**src/rtl/apb_timer_slave.sv**
```systemverilog
// APB timer slave: four-register window (CTRL, LOAD, COUNT, STATUS) in front of
// a 32-bit down-counter with an 8-bit prescaler, optional auto-reload and a
// registered level interrupt. Every access inserts WAIT_STATES wait cycles.
// Illegal accesses complete with PSLVERR and leave the registers untouched.
module apb_timer_slave #(
    parameter int unsigned APB_ADDR_WIDTH = 32,
    parameter int unsigned APB_DATA_WIDTH = 32,
    parameter logic [31:0] BASE_ADDR      = 32'h1000_0000,
    parameter int unsigned WAIT_STATES    = 1
) (
    input  logic                      axi_aclk,
    input  logic                      axi_aresetn,
    input  logic [APB_ADDR_WIDTH-1:0] apb_paddr,
    input  logic                      apb_pwrite,
    input  logic                      apb_psel,
    input  logic                      apb_penable,
    input  logic [APB_DATA_WIDTH-1:0] apb_pwdata,
    output logic [APB_DATA_WIDTH-1:0] apb_prdata,
    output logic                      apb_pready,
    output logic                      apb_pslverr,
    output logic                      timer_irq
);

    localparam int unsigned AW = APB_ADDR_WIDTH;
    localparam int unsigned DW = APB_DATA_WIDTH;

    // BASE_ADDR is expected to be 16-byte aligned.
    localparam logic [AW-1:0] BASE = AW'(BASE_ADDR);
    localparam logic [3:0]    WS   = 4'(WAIT_STATES);

    localparam logic [1:0] REG_CTRL   = 2'd0;
    localparam logic [1:0] REG_LOAD   = 2'd1;
    localparam logic [1:0] REG_COUNT  = 2'd2;
    localparam logic [1:0] REG_STATUS = 2'd3;

    // ------------------------------------------------------------------
    // State
    // ------------------------------------------------------------------
    logic [3:0]  wait_cnt_reg,    wait_cnt_next;
    logic        en_reg,          en_next;
    logic        auto_reload_reg, auto_reload_next;
    logic        irq_en_reg,      irq_en_next;
    logic [7:0]  prescale_reg,    prescale_next;
    logic [31:0] load_reg,        load_next;
    logic [31:0] count_reg,       count_next;
    logic [7:0]  presc_cnt_reg,   presc_cnt_next;
    logic        expired_reg,     expired_next;
    logic        irq_reg,         irq_next;

    // ------------------------------------------------------------------
    // Address decode and handshake
    // ------------------------------------------------------------------
    logic [AW-1:0] offset;
    logic          in_range;
    logic          misaligned;
    logic [1:0]    reg_sel;
    logic          addr_err;
    logic          apb_access;
    logic          ready_int;
    logic          wr_commit;
    logic          rd_valid;
    logic [31:0]   rdata_mux;

    assign offset     = apb_paddr - BASE;
    assign in_range   = (apb_paddr >= BASE) && (offset[AW-1:4] == '0);
    assign misaligned = (apb_paddr[1:0] != 2'b00) || (offset[1:0] != 2'b00);
    assign reg_sel    = offset[3:2];
    assign addr_err   = !in_range || misaligned || (apb_pwrite && (reg_sel == REG_COUNT));
    assign apb_access = apb_psel && apb_penable;
    assign ready_int  = apb_access && (wait_cnt_reg == WS);
    assign wr_commit  = ready_int && apb_pwrite && !addr_err;
    assign rd_valid   = ready_int && !apb_pwrite && !addr_err && axi_aresetn;

    // Handshake outputs are forced low while reset is asserted.
    assign apb_pready  = ready_int && axi_aresetn;
    assign apb_pslverr = ready_int && addr_err && axi_aresetn;
    assign timer_irq   = irq_reg;

    // Register read multiplexer; unused CTRL bits read as zero.
    always_comb begin
        rdata_mux = '0;
        case (reg_sel)
            REG_CTRL:   rdata_mux = {16'h0000, prescale_reg, 5'b00000,
                                     irq_en_reg, auto_reload_reg, en_reg};
            REG_LOAD:   rdata_mux = load_reg;
            REG_COUNT:  rdata_mux = count_reg;
            REG_STATUS: rdata_mux = {31'h0, expired_reg};
            default:    rdata_mux = '0;
        endcase
    end

    // Read data is only presented on a completing, error-free read.
    generate
        for (genvar gi = 0; gi < DW; gi++) begin : g_prdata
            assign apb_prdata[gi] = rd_valid && rdata_mux[gi];
        end
    endgenerate

    // Wait-state counter: cleared in setup, climbs toward WAIT_STATES in access.
    always_comb begin
        wait_cnt_next = wait_cnt_reg;
        if (apb_psel && !apb_penable) begin
            wait_cnt_next = 4'd0;
        end else if (apb_access && (wait_cnt_reg < WS)) begin
            wait_cnt_next = wait_cnt_reg + 4'd1;
        end
    end

    // ------------------------------------------------------------------
    // Timer and register write logic. Timer activity is evaluated first,
    // then bus writes override it where both touch the same field.
    // ------------------------------------------------------------------
    logic tick;
    logic set_expired;
    logic status_clear;

    always_comb begin
        en_next          = en_reg;
        auto_reload_next = auto_reload_reg;
        irq_en_next      = irq_en_reg;
        prescale_next    = prescale_reg;
        load_next        = load_reg;
        count_next       = count_reg;
        presc_cnt_next   = presc_cnt_reg;
        set_expired      = 1'b0;
        status_clear     = 1'b0;

        // >= keeps the prescaler bounded if PRESCALE is lowered mid-period.
        tick = en_reg && (presc_cnt_reg >= prescale_reg);

        if (en_reg) begin
            presc_cnt_next = tick ? 8'd0 : presc_cnt_reg + 8'd1;
        end

        if (tick) begin
            if (count_reg == 32'd0) begin
                set_expired = 1'b1;
                if (auto_reload_reg) begin
                    count_next = load_reg;
                end else begin
                    en_next = 1'b0;
                end
            end else begin
                count_next = count_reg - 32'd1;
            end
        end

        if (wr_commit) begin
            case (reg_sel)
                REG_CTRL: begin
                    en_next          = apb_pwdata[0];
                    auto_reload_next = apb_pwdata[1];
                    irq_en_next      = apb_pwdata[2];
                    prescale_next    = apb_pwdata[15:8];
                    if (!en_reg && apb_pwdata[0]) begin
                        presc_cnt_next = 8'd0;
                    end
                end
                REG_LOAD: begin
                    load_next  = apb_pwdata[31:0];
                    count_next = apb_pwdata[31:0];
                end
                REG_STATUS: begin
                    status_clear = apb_pwdata[0];
                end
                default: ;
            endcase
        end

        // A fresh expiry beats a simultaneous write-1-to-clear.
        expired_next = set_expired || (expired_reg && !status_clear);
        irq_next     = expired_reg && irq_en_reg;
    end

    // State register with asynchronous active-low reset.
    always_ff @(posedge axi_aclk or negedge axi_aresetn) begin
        if (!axi_aresetn) begin
            wait_cnt_reg    <= 4'd0;
            en_reg          <= 1'b0;
            auto_reload_reg <= 1'b0;
            irq_en_reg      <= 1'b0;
            prescale_reg    <= 8'd0;
            load_reg        <= 32'd0;
            count_reg       <= 32'd0;
            presc_cnt_reg   <= 8'd0;
            expired_reg     <= 1'b0;
            irq_reg         <= 1'b0;
        end else begin
            wait_cnt_reg    <= wait_cnt_next;
            en_reg          <= en_next;
            auto_reload_reg <= auto_reload_next;
            irq_en_reg      <= irq_en_next;
            prescale_reg    <= prescale_next;
            load_reg        <= load_next;
            count_reg       <= count_next;
            presc_cnt_reg   <= presc_cnt_next;
            expired_reg     <= expired_next;
            irq_reg         <= irq_next;
        end
    end

endmodule

```
**config.mk**
```make
export PLATFORM = asap7
export DESIGN_NAME = apb_timer_slave
export DESIGN_NICKNAME = d
export VERILOG_FILES = /design/src/rtl/apb_timer_slave.sv
export SDC_FILE = /design/constraint.sdc
export NUM_CORES = 1
export LEC_CHECK = 0
export ABC_AREA = 1
export BUFFER_PORTS_ARGS = -buffer_cell BUFx4_ASAP7_75t_R
export CAP_MARGIN = 5
export CORE_MARGIN = 1
export CORE_UTILIZATION = 60
export CORNER = BC
export DETAILED_ROUTE_END_ITERATION = 12
export HOLD_SLACK_MARGIN = 5.0
export PLACE_DENSITY = 0.84
export SYNTH_ARGS = -nofsm -noshare
export SYNTH_HDL_FRONTEND = slang
export SYNTH_SLANG_ARGS = --single-unit
```
**constraint.sdc**
```tcl
# times in ps, capacitances in fF
create_clock -name axi_aclk -period 380 [get_ports axi_aclk]
set_input_delay 76 -clock axi_aclk [delete_from_list [all_inputs] [get_ports axi_aclk]]
set_output_delay 76 -clock axi_aclk [all_outputs]
set_load 2 [all_outputs]
```
; Word-level counts from Yosys, hierarchy flattened
; Cells that the tools add are included.
[op_classes]
eq_ne = 4
n_reduce_logical = 68
mux = 22
n_lt_le_gt_ge = 3
addsub = 4
[op_table]
columns = op, n
row1 = two-way mux 32 bit, 5
row2 = case mux 32 bit (4 select lines), 1
row3 = logical AND 1 bit, 50
row4 = two-way mux 8 bit, 5
row5 = ">= comparator 32 x 29 -> 1 bit, second input constant", 1
row6 = logical NOT 32 bit, 1
row7 = "subtractor 32 x 1 -> 32 bit, second input constant", 1
row8 = "subtractor 32 x 29 -> 32 bit, second input constant", 1
row9 = logical NOT 28 bit, 1
row10 = two-way mux 1 bit, 9
row11 = "adder 8 x 1 -> 8 bit, second input constant", 1
row12 = >= comparator 8 bit, 1
row13 = two-way mux 4 bit, 2
row14 = logical NOT 1 bit, 6
row15 = nonzero test 2 bit, 3
row16 = "adder 4 x 1 -> 4 bit, second input constant", 1
row17 = "equality test 2 bit, second input constant", 2
row18 = "equality test 4 x 1 -> 1 bit, second input constant", 1
row19 = logical OR 1 bit, 4
row20 = "< comparator 4 x 1 -> 1 bit, second input constant", 1
row21 = AND reduction 2 bit, 2
row22 = "equality test 2 x 1 -> 1 bit, second input constant", 1
row23 = logical NOT 2 bit, 1
[totals]
reg_bits = 89
wordCells = 111

; Depth between registers and ports, before layout
; Gate-level depths: netlist of the first run.
[logic_depth]
word_depth = 12
ltp_mapped = 13
ltp_nobuf = 11

; Least setup slack after synthesis of the first run
; Ideal clock, no wire load.
[synth_timing]
kind = input port to output port
startpoint = in apb_paddr[2]
endpoint = out apb_prdata[16]
t_required_ps = 304.0
cell_stages = 6
t_arrival_ps = 212.0
slack_ps = 92.0
path_cell_list = INVx1 NOR2x1 INVx1 BUFx2 OAI22x1 AND2x2
[synth_between]
elab_chain_len = 10
[synth_rtl]
columns = element, line_no
row1 = from (decl), 13  ; input logic [APB_ADDR_WIDTH-1:0] apb_paddr,
row2 = subtractor 32 x 29 -> 32 bit, 64  ; assign offset = apb_paddr - BASE;
row3 = logical NOT 28 bit, 65  ; assign in_range = (apb_paddr >= BASE) && (offset[AW-1:4] == '0);
row4 = logical AND 1 bit, 65
row5 = logical NOT 1 bit, 68  ; assign addr_err = !in_range || misaligned || (apb_pwrite && (reg_sel == REG_COUNT));
row6 = logical OR 1 bit (2 in series), 68
row7 = logical NOT 1 bit, 72  ; assign rd_valid = ready_int && !apb_pwrite && !addr_err && axi_aresetn;
row8 = logical AND 1 bit (2 in series), 72
row9 = logical AND 1 bit *, 95  ; assign apb_prdata[gi] = rd_valid && rdata_mux[gi];
row10 = to (decl), 18  ; output logic [APB_DATA_WIDTH-1:0] apb_prdata,
; Mark *: on every way between the ends. The rest lies on a longest branch, timed or not.

; Worst setup path after layout of the first run
[layout_timing]
startpoint = in apb_paddr[1]
endpoint = out apb_prdata[5]
; The elaborated chain is that of the path after synthesis.

==> results.md, run 1 <==
- The run finished with clean final reports.
- The clock tree from TritonCTS is done.
- Using the TritonRoute via totals, the vias-per-cell ratio works out to about 7.0.
- The clock period could shrink to ~350 ps.
- Compared with the post-synthesis result, the final layout area differs by 18.1%.
- The type of the setup path with the least slack is in2out.
- The overall via count from detail_route is 7,967.
- In the post-route analysis, the smallest setup slack over all paths is approximately 33 ps.
- The level count of the clock H-tree is 3.
- The finished layout cell area is around 120 µm².
- On the critical path, the stage with the largest delay is an instance of AND2x2.
- For this block, the routed nets add up to approximately 2.3 mm of wire.
- At the end of the flow, the number of nets in the layout was roughly 1,100.
- Power spread over the standard cell area amounts to approximately 4600 mW/mm².
- For this run, the top clock speed supported by timing is 2880 MHz.
- The floorplan step set the die height to around 15 µm.
- The most area-hungry cell type in the Yosys netlist is DFFASRHQNx1.
- The post-detailed-route count of antenna-violating nets is 0.
- STA classifies the critical path endpoint as a primary output.
- The clock latency reported for the late side of the worst-skew pair is 51 ps.
- The final clock skew is 5.33 ps.
- After layout, the worst path uses around nine tenths of the clock period.
- Traced cell by cell, the critical path runs through BUFx4 -> NOR2x1 -> NAND2x1 -> NOR2x1 -> NAND2x1 -> NOR2x1 -> AND3x1 -> BUFx3 -> AND2x2 -> BUFx4.
- The count of unique library cells instantiated by Yosys is 33.
- The total of endpoints with negative setup slack in the final report is 0.
- The post-synthesis cell area is 105 µm².
- The root buffer cell chosen for the clock tree is BUFx4.
- The number of placement rows is between 40 and 50.
- The detailed-router iteration count before antenna repair is 4.
- The starting density of the core is between 60% and 70%.
- The share of the Yosys chip area taken by registers is about a third.
- On the worst path, the slowest cell contributes a delay of around 28 ps.
- The placed instances occupy a cell area of about 120 µm².
- The share of cells above drive strength 1 is between 20% and 30%.
- The number of global-route vias before repair was about 7,500.
- Measured along the x axis, the die boundary spans 15.2 µm.
- The clock passes through at most 2 buffers.
- The post-placement setup slack is 36.8 ps.
- The wire length of the first global-routing pass is ~3.6 mm.
- Port buffering added just over 100 buffers.
- After global routing the overflow that remains totals 0.
- At the end of the flow the core is filled with cells to between 70% and 80%.
- The total inserted antenna cells is 0.
- Among the stages of the critical path, the cell type that occurs most often is NOR2x1.
- The CTS clock-pin slew for the worst setup and hold paths is ~25 ps.
- For the pin with the worst max-slew slack, the measured transition is between 150 and 200 ps.
- Entering global routing, the biggest net connects 90 pins.
- The number of I/O pins is between 100 and 150.
- In this run, post-CTS hold repair placed 0 buffers.
- The overall track demand over capacity in global routing is 12.2%.
- The post-cts resize count is 0.
- Counting every instance in the synthesized netlist gives 843.
- Excluding fillers, the count of instances in the completed layout stands at roughly 1,100.
- The total count of hold-check failures in the final report is 0.
- The critical path launch point type is an input pin.
- The area share of the largest cell type after synthesis is between 30% and 40%.
- Setup repair after global routing left no endpoint under its margin.
- The count of unresolved DRC violations after routing is 0.
- The region available for standard cell placement spans approximately 170 µm².
- In the layout the commonest cells are NOR2x1 (140), BUFx4 (112), NAND2x1 (107).
- The number of maximum-capacitance constraint violations is 0.
- The post-synthesis sequential element count is 89.
- The TritonCTS buffer count is 9.
- The routability-driven placement congestion ratio is 0.585.
- The final number of max-transition violations came to 0.
- Each instance of the synthesized netlist takes up on average roughly 0.12 µm².
- The average detailed-routed wire length per instance is roughly 2.0 µm.
- Measured in cells, the most critical reg-to-reg path has a length of 12.
- The clock drives between 80 and 90 sinks.
- The instance count after placement with tap cells included is roughly 1,100.
- The required time of the critical path is about 300 ps.
- The most common cell after layout, fill and taps aside is NOR2x1.
- The setup TNS is 0 ps.
- The detailed placer's ending HPWL is 1.73 mm.
- The number of DRC markers after the initial detailed-route iteration is roughly 170.
- The max-slew headroom at the worst pin is 41.7%.
- The worst path arrival time is 271 ps.
- For this run, the number of Yosys warnings is 1.
- The peak supply drop is 0.00276 V.
- The floorplan step defined a die boundary enclosing between 200 and 250 µm².
- The buffers inserted during post-CTS setup optimization is 0.
- For this design the static power due to leakage is 76.8 nW.
- The highest net fanout along the worst path is 32.
- Yosys attributes the largest share of cell area to DFFASRHQNx1 (32%), NOR2x1 (12%), NAND2x1 (8.9%), OAI21x1 (6.3%), AOI21x1 (5.9%).
- The min-delay analysis places its worst path in the category in2async.
[worst max-delay path, delay by kind of cell]
| family | cells | cell delay (ps) |
|---|---|---|
| AND/OR/NAND/NOR | 7 | 120 |
| buffers and inverters | 3 | 61 |
[routing by layer]
layer  part of all wire, %  wire, µm  vias to the layer above  global-route usage, %
M6                       0         0                        0                      0
M7                       0         0                        -                      0
M4                      13       288                       51                   3.42
M5                     2.1        47                        0                   2.79
M2                      35       792                     4359                   28.0
M3                      50      1140                      550                   25.4
M1                       -         -                     3007                      -
[cell families (layout without fill, tap and decap cells)]
kind of cell | after synthesis | count (layout) | share of synthesized area, %
AOI/OAI and AO/OA | 222 | 222 | 23.7
adders and majority gates | 2 | 2 | 0.250
other | 1 | 89 | 0.0417
and+or+nand+nor | 367 | 367 | 32.9
buffers and inverters | 136 | 240 | 7.02
xor gates and xnor gates | 26 | 26 | 3.97
DFF | 89 | 89 | 32.1
[stage by stage]
step	hold WS [ps]	total power [mW]
2_1_floorplan	35.8	0.304
3_3_place_gp	40.1	0.347
3_5_place_dp	39.6	0.347
4_1_cts	39.2	0.574
5_1_grt	38.3	0.589
6_report	38.2	0.574
[Yosys cell counts, drive strengths merged]
library cell  instances
OR3                   1
AO21                 62
MAJ                   2
OR5                   1
NAND2               113
AOI22                 1
DFFASRHQN            89
XOR2                 20
AND3                 12
AND2                 58
OAI21                57
AOI21                53
OA21                 11
AOI211                1
AO22                 15
OAI22                20
XNOR2                 6
BUF                  38
OR2                   4
AO221                 2
NAND3                10
OR4                   9
NOR2                145
INV                  98
NOR3                  9
AND4                  5
TIEHI                 1
[where the power goes]
group | internal (mW) | switching, mW | leakage (nW)
clock | 0.0899 | 0.145 | 1.46
sequential | 0.260 | 0.000334 | 10.6
combinational | 0.0347 | 0.0443 | 64.8
total | 0.385 | 0.189 | 76.8
[cell type report]
class	count	area [µm²]
multi-input cells	617	63.8
fillers	931	46.9
flip-flops and latches	89	33.7
repair buffers	126	12.9
inverters	98	4.29
tie cells	89	3.89
well taps	96	2.80
clock inverters	6	1.30
clock buffers	10	1.15
[final timing paths]
path / from / to / slack, ps
setup / recovery: apb_paddr[1] / apb_prdata[5] / 33
hold / removal: axi_aresetn / presc_cnt_reg[1]$_DFF_PN0_ / 38
setup reg to reg: count_reg[0]$_DFF_PN0_ / count_reg[6]$_DFF_PN0_ / 56
hold reg to reg: expired_reg$_DFF_PN0_ / timer_irq$_DFF_PN0_ / 40
max in group asynchronous: axi_aresetn / load_reg[19]$_DFFE_PN0P_ / 275
min in group axi_aclk: expired_reg$_DFF_PN0_ / timer_irq$_DFF_PN0_ / 40
Note: power is estimated with default switching activity, not from simulation.
==> inputs of run 2 (changes only) <==
==> constraint.sdc (replaced) <==
# times in ps, capacitances in fF
create_clock -name axi_aclk -period 337 [get_ports axi_aclk]
set_input_delay 67.4 -clock axi_aclk [delete_from_list [all_inputs] [get_ports axi_aclk]]
set_output_delay 67.4 -clock axi_aclk [all_outputs]
set_load 5 [all_outputs]
==> results.md, run 2 (same netlist as run 1, synthesis figures left out) <==
- The TritonCTS buffer count is 9 (unchanged).
- The routability-driven placement congestion ratio is 0.583 (-0.33%).
- The wire length of the first global-routing pass was 3.60 mm (-1.0%).
- The overall via count from detail_route is 7,786 (-2.3%).
- The beginning of the worst register-to-register path is count_reg[1]$_DFF_PN0_.
- The detail-routed via count per cell came to 6.85 (-2.7%).
- Dividing the final minimum period by the clock period gives 92.6%.
- The power density over the cells is 5170 mW/mm² (+12%).
- The post-detailed-route count of antenna-violating nets was 0 (unchanged).
- In this run the worst hold path is classified as in2async.
- The CTS sink count came to 89 (unchanged).
- The post-cts resize count is 0 (unchanged).
- The clock latency reported for the late side of the worst-skew pair is 50 ps (about the same).
- The setup TNS was 0 ps (unchanged).
- The final layout net count was 1,104 (+0.45%).
- The finished layout cell area is 123 µm² (-0.33%).
- The horizontal extent of the die is 15.2 µm (unchanged).
- The max-slew headroom at the worst pin is 38.1% (-3.6 points).
- Setup repair after global routing left no endpoint under its margin.
- The buffers inserted during post-CTS setup optimization is 0 (unchanged).
- The count of unresolved DRC violations after routing was 0 (unchanged).
- The worst path arrival time is 245 ps (-27 ps).
- The total wirelength of the detailed-routed design is 2.23 mm (-1.5%).
- The pin count of the biggest net entering global routing is 90 (unchanged).
- The starting density of the core is 61.5% (unchanged).
- The final period demand of the worst path is about 310 ps.
- In the layout the commonest cells are NOR2x1 (140), BUFx4 (112), NAND2x1 (107).
- The area of the die is 232 µm² (unchanged).
- The number of cell instances on the worst register-to-register path is 12 (unchanged).
- The total power after layout is 639 µW (+11%).
- The height of the die is 15.2 µm (unchanged).
- The CTS clock-pin slew for the worst setup and hold paths is 23 ps (-2 ps).
- The setup slack after layout is 24.9 ps (-7.68 ps).
- The detailed placer's ending HPWL came to 1.73 mm (+0.15%).
- The post-placement setup slack came to 20.8 ps (-16.0 ps).
- The critical path launch point type is an input pin.
- In this run the critical register-to-register path is captured at count_reg[18]$_DFF_PN0_.
- The number of global-route vias before repair came to 7,429 (-0.46%).
- The total inserted antenna cells was 0 (unchanged).
- The standard cell area after detailed placement is 122 µm² (+0.22%).
- The detailed-router iteration count before antenna repair is 4 (unchanged).
- The core box area is 171 µm² (unchanged).
- The final number of max-transition violations is 0 (unchanged).
- The number of port buffers is 103 (unchanged).
- The average detailed-routed wire length per instance was 1.97 µm (-1.9%).
- The share of cells above drive strength 1 came to 25.0% (+0.36 points).
- The total of endpoints with negative setup slack in the final report came to 0 (unchanged).
- The clock tree from TritonCTS is done.
- The reg2reg setup slack is 39 ps (-17 ps).
- The library cell used most frequently in the layout, excluding fill and tap cells, is NOR2x1.
- The total count of hold-check failures in the final report came to 0 (unchanged).
- Relative to the synthesized area, the layout overhead comes to 17.7%.
- The cts-stage hold buffer count came to 0 (unchanged).
- The maximum clock frequency is approximately 3200 MHz.
- The critical path is of the in2out type.
- The number of maximum-capacitance constraint violations is 0 (unchanged).
- The leakage power was 77.1 nW (+0.34%).
- The final clock skew is 4.07 ps (-1.27 ps).
- The largest buffer count on any clock path is 2 (unchanged).
- The clock root buffer is BUFx4.
- The required time of the critical path is 270 ps (-34 ps).
- The kind of end point of the critical path is a primary output.
- The global route total overflow came to 0 (unchanged).
- The highest net fanout along the worst path came to 32 (unchanged).
- The number of DRC markers after the initial detailed-route iteration is 204 (+23%).
- The flow ran to the end, and the final reports show no timing, DRC or antenna violations.
- The level count of the clock H-tree is 3 (unchanged).
- The peak supply drop was 0.00260 V (-5.9%).
- The transition time of the tightest slew-check pin is 198 ps (+11.4 ps).
- The number of placement rows was 48 (unchanged).
- The number of I/O pins is 104 (unchanged).
- The overall track demand over capacity in global routing came to 12.2% (-0.079 points).
## run 2: how the worst max path moves through the flow
stage / start / to / slack, ps / cells past startpoint
floorplan: count_reg[0]$_DFF_PN0_ / count_reg[0]$_DFF_PN0_ / 59 / 12
global placement: apb_paddr[1] / apb_prdata[3] / 23 / 10
detailed placement: apb_paddr[1] / apb_prdata[3] / 21 / 10
CTS: apb_paddr[1] / apb_prdata[3] / 21 / 10
global route: apb_paddr[1] / apb_prdata[21] / 19 / 10
finish: apb_paddr[1] / apb_prdata[11] / 25 / 10
## run 2: through the flow
stage / std cells / utilization (%) / hold WS (ps)
2_1_floorplan: 931 / - / 35.8
3_3_place_gp: 1120 / 71.3 / 39.4
3_5_place_dp: 1120 / 71.3 / 40.5
4_1_cts: 1136 / 72.3 / 31.9
5_1_grt: 1136 / 72.3 / 23.9
6_report: 1136 / 72.3 / 31.4
## run 2: final cells by class
class	count	area (µm²)
Tie cell	89	3.89
Clock inverter	5	0.452
Clock buffer	11	1.33
Fill cell	934	47.3
Timing Repair Buffer	131	13.2
Sequential cell	89	33.7
Tap cell	96	2.80
Inverter	98	4.29
Multi-Input combinational cell	617	63.8
## run 2: metal layers
layer | share of wire [%] | global-route usage (%) | wire, µm
M6 | 0 | 0 | 0
M5 | 2.1 | 2.52 | 48
M3 | 50 | 25.0 | 1110
M7 | 0 | 0 | 0
M2 | 33 | 27.6 | 746
M4 | 15 | 4.17 | 326
## run 2: power by group
group | total (mW) | switching [mW] | internal (mW)
Sequential | 0.294 | 0.000379 | 0.294
Combinational | 0.0890 | 0.0499 | 0.0391
Clock | 0.256 | 0.149 | 0.107
## run 2: worst max-delay path: stages
cell and delay (ps):
BUFx4 15, NOR2x1 9, NAND2x1 14, NOR2x1 15
NAND2x1 21, NOR2x1 18, AND3x1 16, BUFx6f 21
AND2x2 22, BUFx4 21
==> inputs of run 3 (changes only) <==
--- a/config.mk
+++ b/config.mk
@@ -5,15 +5,14 @@
 export SDC_FILE = /design/constraint.sdc
 export NUM_CORES = 1
 export LEC_CHECK = 0
-export ABC_AREA = 1
 export BUFFER_PORTS_ARGS = -buffer_cell BUFx4_ASAP7_75t_R
 export CAP_MARGIN = 5
 export CORE_MARGIN = 1
-export CORE_UTILIZATION = 60
+export CORE_UTILIZATION = 58
 export CORNER = BC
 export DETAILED_ROUTE_END_ITERATION = 12
 export HOLD_SLACK_MARGIN = 5.0
-export PLACE_DENSITY = 0.84
+export PLACE_DENSITY = 0.82
 export SYNTH_ARGS = -nofsm -noshare
 export SYNTH_HDL_FRONTEND = slang
 export SYNTH_SLANG_ARGS = --single-unit
==> results.md, run 3 <==
- The final number of max-transition violations came to 0 (unchanged).
- The CTS sink count is 89 (unchanged).
- The total count of hold-check failures in the final report is 0 (unchanged).
- The number of port buffers is 103 (unchanged).
- The final layout net count was 908 (-18%).
- The max-slew headroom at the worst pin is 47.2% (+9.1 points).
- The final period demand of the worst path is 339 ps (+26.7 ps).
- The ratio of final minimum period to clock period is 101% (+7.9 points).
- The proportion of synthesized chip area in sequential cells is 37.7% (+5.6 points).
- The setup slack after layout was -1.71 ps (-26.7 ps).
- The detailed-router iteration count before antenna repair came to 4 (unchanged).
- The top cell types in the final layout, fill and taps aside, are DFFASRHQNx1 (89), TIEHIx1 (89), BUFx4 (73).
- The clock root buffer is BUFx4.
- The post-synthesis sequential element count was 89 (unchanged).
- The critical path in this run is classified as in2out.
- The area of the die is 208 µm² (-10%).
- The global routing stage identified its most utilized layer as M2.
- The total area of sequential cells is 33.7 µm² (unchanged).
- The setup TNS is -3.78 ps (-3.78 ps).
- The area of the multi-input gates is 50.1 µm² (-21%).
- The standard cell area after detailed placement is 105 µm² (-13%).
- The share of synthesized flip-flops with an asynchronous set or reset is 100% (unchanged).
- The instance count of the mapped netlist is 653 (-23%).
- The starting density of the core is 59.5% (-2.0 points).
- The beginning of the worst register-to-register path is count_reg[2]$_DFF_PN0_.
- The leakage power was 69.1 nW (-10%).
- STA classifies the critical path endpoint as a primary output.
- The number of placement rows was 45 (-6.3%).
- The M4 routing resource usage after global routing is 3.75% (-0.42 points).
- The post-synthesis cell area came to 89.4 µm² (-15%).
- The cell with the most instances after synthesis is DFFASRHQNx1.
- The number of synthesis warnings is 1 (unchanged).
- The height of the die is 14.4 µm (-5.3%).
- The final clock skew is 3.47 ps (-0.604 ps).
- The area share of the largest cell type after synthesis is 37.7% (+5.6 points).
- The highest net fanout along the worst path was 7 (-78%).
- The number of DRC markers after the initial detailed-route iteration is 235 (+15%).
- The worst setup path is launched from an input pin.
- The required time of the critical path is 270 ps (about the same).
- The M3 global-route usage is 27.0% (+1.9 points).
- The detail-routed via count per cell is 7.81 (+14%).
- The layout overhead on the synthesized area is 21.9%.
- The finished layout cell area came to 109 µm² (-12%).
- The pin count of the biggest net entering global routing is 90 (unchanged).
- The core box area came to 150 µm² (-12%).
- The run finished, with violations left.
- The minimum hold slack is 33.7 ps (+2.35 ps).
- The origin of the worst setup path is apb_paddr[30].
- The cts-stage hold buffer count came to 0 (unchanged).
- The count of fill cells added during filler insertion was 806 (-14%).
- The final reports fail on setup timing.
- TritonCTS built the clock tree.
- The most used flip-flop cell after synthesis is DFFASRHQNx1.
- The number of maximum-capacitance constraint violations is 0 (unchanged).
- The mean instance size in the synthesized netlist is 0.137 µm² (+10%).
- The number of global-route vias before repair came to 6,801 (-8.5%).
- The detailed placer's ending HPWL is 1.56 mm (-10%).
- The worst min-delay path startpoint is apb_pwdata[31].
- The overall track demand over capacity in global routing is 12.9% (+0.69 points).
- The M2 track demand over resource came to 28.6% (+0.98 points).
- The transition time of the tightest slew-check pin is 169 ps (-29.1 ps).
- DFFASRHQNx1 takes more of the synthesized area than any other cell.
- The tightest min-delay check is of the in2reg type.
- The global route total overflow is 0 (unchanged).
- The TritonCTS buffer count was 9 (unchanged).
- The reg2reg setup slack came to 43 ps (+4 ps).
- The level count of the clock H-tree is 3 (unchanged).
- By count the netlist is led by DFFASRHQNx1 (89), NOR2x1 (67), INVx1 (56), AO21x1 (55), OA21x2 (53).
- The routability-driven placement congestion ratio came to 0.589 (+1.1%).
- The total of endpoints with negative setup slack in the final report was 4 (+4).
- The total inserted antenna cells is 0 (unchanged).
- The fraction of the core area covered by cells at the end of the flow is 72.5% (+0.22 points).
- The average detailed-routed wire length per instance is 2.35 µm (+20%).
- The power density over the cells is 5570 mW/mm² (+7.6%).
- The horizontal extent of the die came to 14.4 µm (-5.3%).
- The number of I/O pins is 104 (unchanged).
- The post-detailed-route count of antenna-violating nets is 0 (unchanged).
- The count of unresolved DRC violations after routing is 0 (unchanged).
- The count of unique library cells instantiated by Yosys is 35 (+6.1%).
- The peak supply drop is 0.00192 V (-26%).
- The maximum clock frequency was 2950 MHz (-7.9%).
- The share of cells above drive strength 1 is 37.7% (+13 points).
- The total wirelength of the detailed-routed design is 2.20 mm (-1.7%).
- The post-placement setup slack is -9.76 ps (-30.6 ps).
- The largest buffer count on any clock path came to 2 (unchanged).
- Setup repair after global routing could not meet its margin everywhere.
- The worst path arrival time is 271 ps (+27 ps).
- The overall via count from detail_route is 7,292 (-6.3%).
- The CTS clock-pin slew for the worst setup and hold paths came to 20 ps (-3 ps).
- The wire length of the first global-routing pass is 3.44 mm (-4.6%).
- Yosys attributes the largest share of cell area to DFFASRHQNx1 (38%), NOR2x1 (6.6%), OA21x2 (6.1%), OA22x2 (5.9%), AO21x1 (5.4%).
- The clock latency reported for the late side of the worst-skew pair came to 49 ps (about the same).
==> run 3: cell count changes in the layout (fill, tap and decap cells not counted), sizes merged, moves of 19 or more <==
cell / change
OA22: +36
OAI22: -19
NOR2: -78
INV: -46
NAND2: -80
AOI21: -37
OAI21: -41
OA21: +42
AND2: -32
==> run 3: metrics by stage <==
stage / std cells / power, mW
final: 934 / 0.607
after global routing: 934 / 0.622
after CTS: 932 / 0.605
after detailed placement: 914 / 0.353
after global placement: 914 / 0.353
after floorplan: 741 / 0.308
==> run 3: cell type report <==
class | count | area share [%]
multi-input cells | 464 | 46.0
flip-flops and latches | 89 | 31.0
repair buffers | 130 | 13.2
tie cells | 89 | 3.57
well taps | 90 | 2.41
inverters | 56 | 2.27
clock buffers | 15 | 1.58
clock inverters | 1 | 0.0803
==> run 3: report_power, final <==
| part | total [mW] | leakage [nW] | internal, mW | switching (mW) |
|---|---|---|---|---|
| combinational | 0.0840 | 57.7 | 0.0396 | 0.0444 |
| sequential | 0.264 | 9.94 | 0.264 | 0.000351 |
| clock | 0.258 | 1.41 | 0.123 | 0.135 |
==> run 3: critical path: stages <==
cell	delay, ps
BUFx6f	9
OR4x1	26
OR5x1	29
OR3x2	25
OR2x2	18
OR3x2	37
BUFx6f	22
NOR2x2	11
BUFx6f	15
==> run 3: routing by layer <==
layer / vias to the layer above / wire length (µm)
M4: 85 / 295
M1: 2611 / -
M7: - / 0
M2: 3959 / 708
M3: 637 / 1130
M5: 0 / 66
M6: 0 / 0
==> run 3: repair_timing <==
| item | CTS | global route |
|---|---|---|
| gates cloned | 2 | 0 |
| pin swaps | 7 | 9 |
| setup buffers | 0 | 2 |
| gates resized for setup | 60 | 6 |
| setup endpoints to repair | 32 | 13 |
==> run 3: kinds of logic (layout without fill, tap and decap cells) <==
group / Yosys count / after routing / share of synthesized area [%]
AND/OR/NAND/NOR: 221 / 221 / 23.6
XOR/XNOR: 21 / 21 / 3.77
flip-flops: 89 / 89 / 37.7
AO/OA/AOI/OAI: 222 / 222 / 28.1
buffers and inverters: 99 / 202 / 6.72
other: 1 / 89 / 0.0489
==> run 3: worst paths after layout <==
kind                                                to  cells after the start
setup reg to reg               count_reg[23]$_DFF_PN0_                      7
min in group asynchronous   presc_cnt_reg[5]$_DFF_PN0_                      2
max in group asynchronous     load_reg[29]$_DFFE_PN0P_                      2
hold / removal                 count_reg[31]$_DFF_PN0_                      3
setup / recovery                        apb_prdata[20]                      9
hold reg to reg            wait_cnt_reg[2]$_DFFE_PN0P_                      1
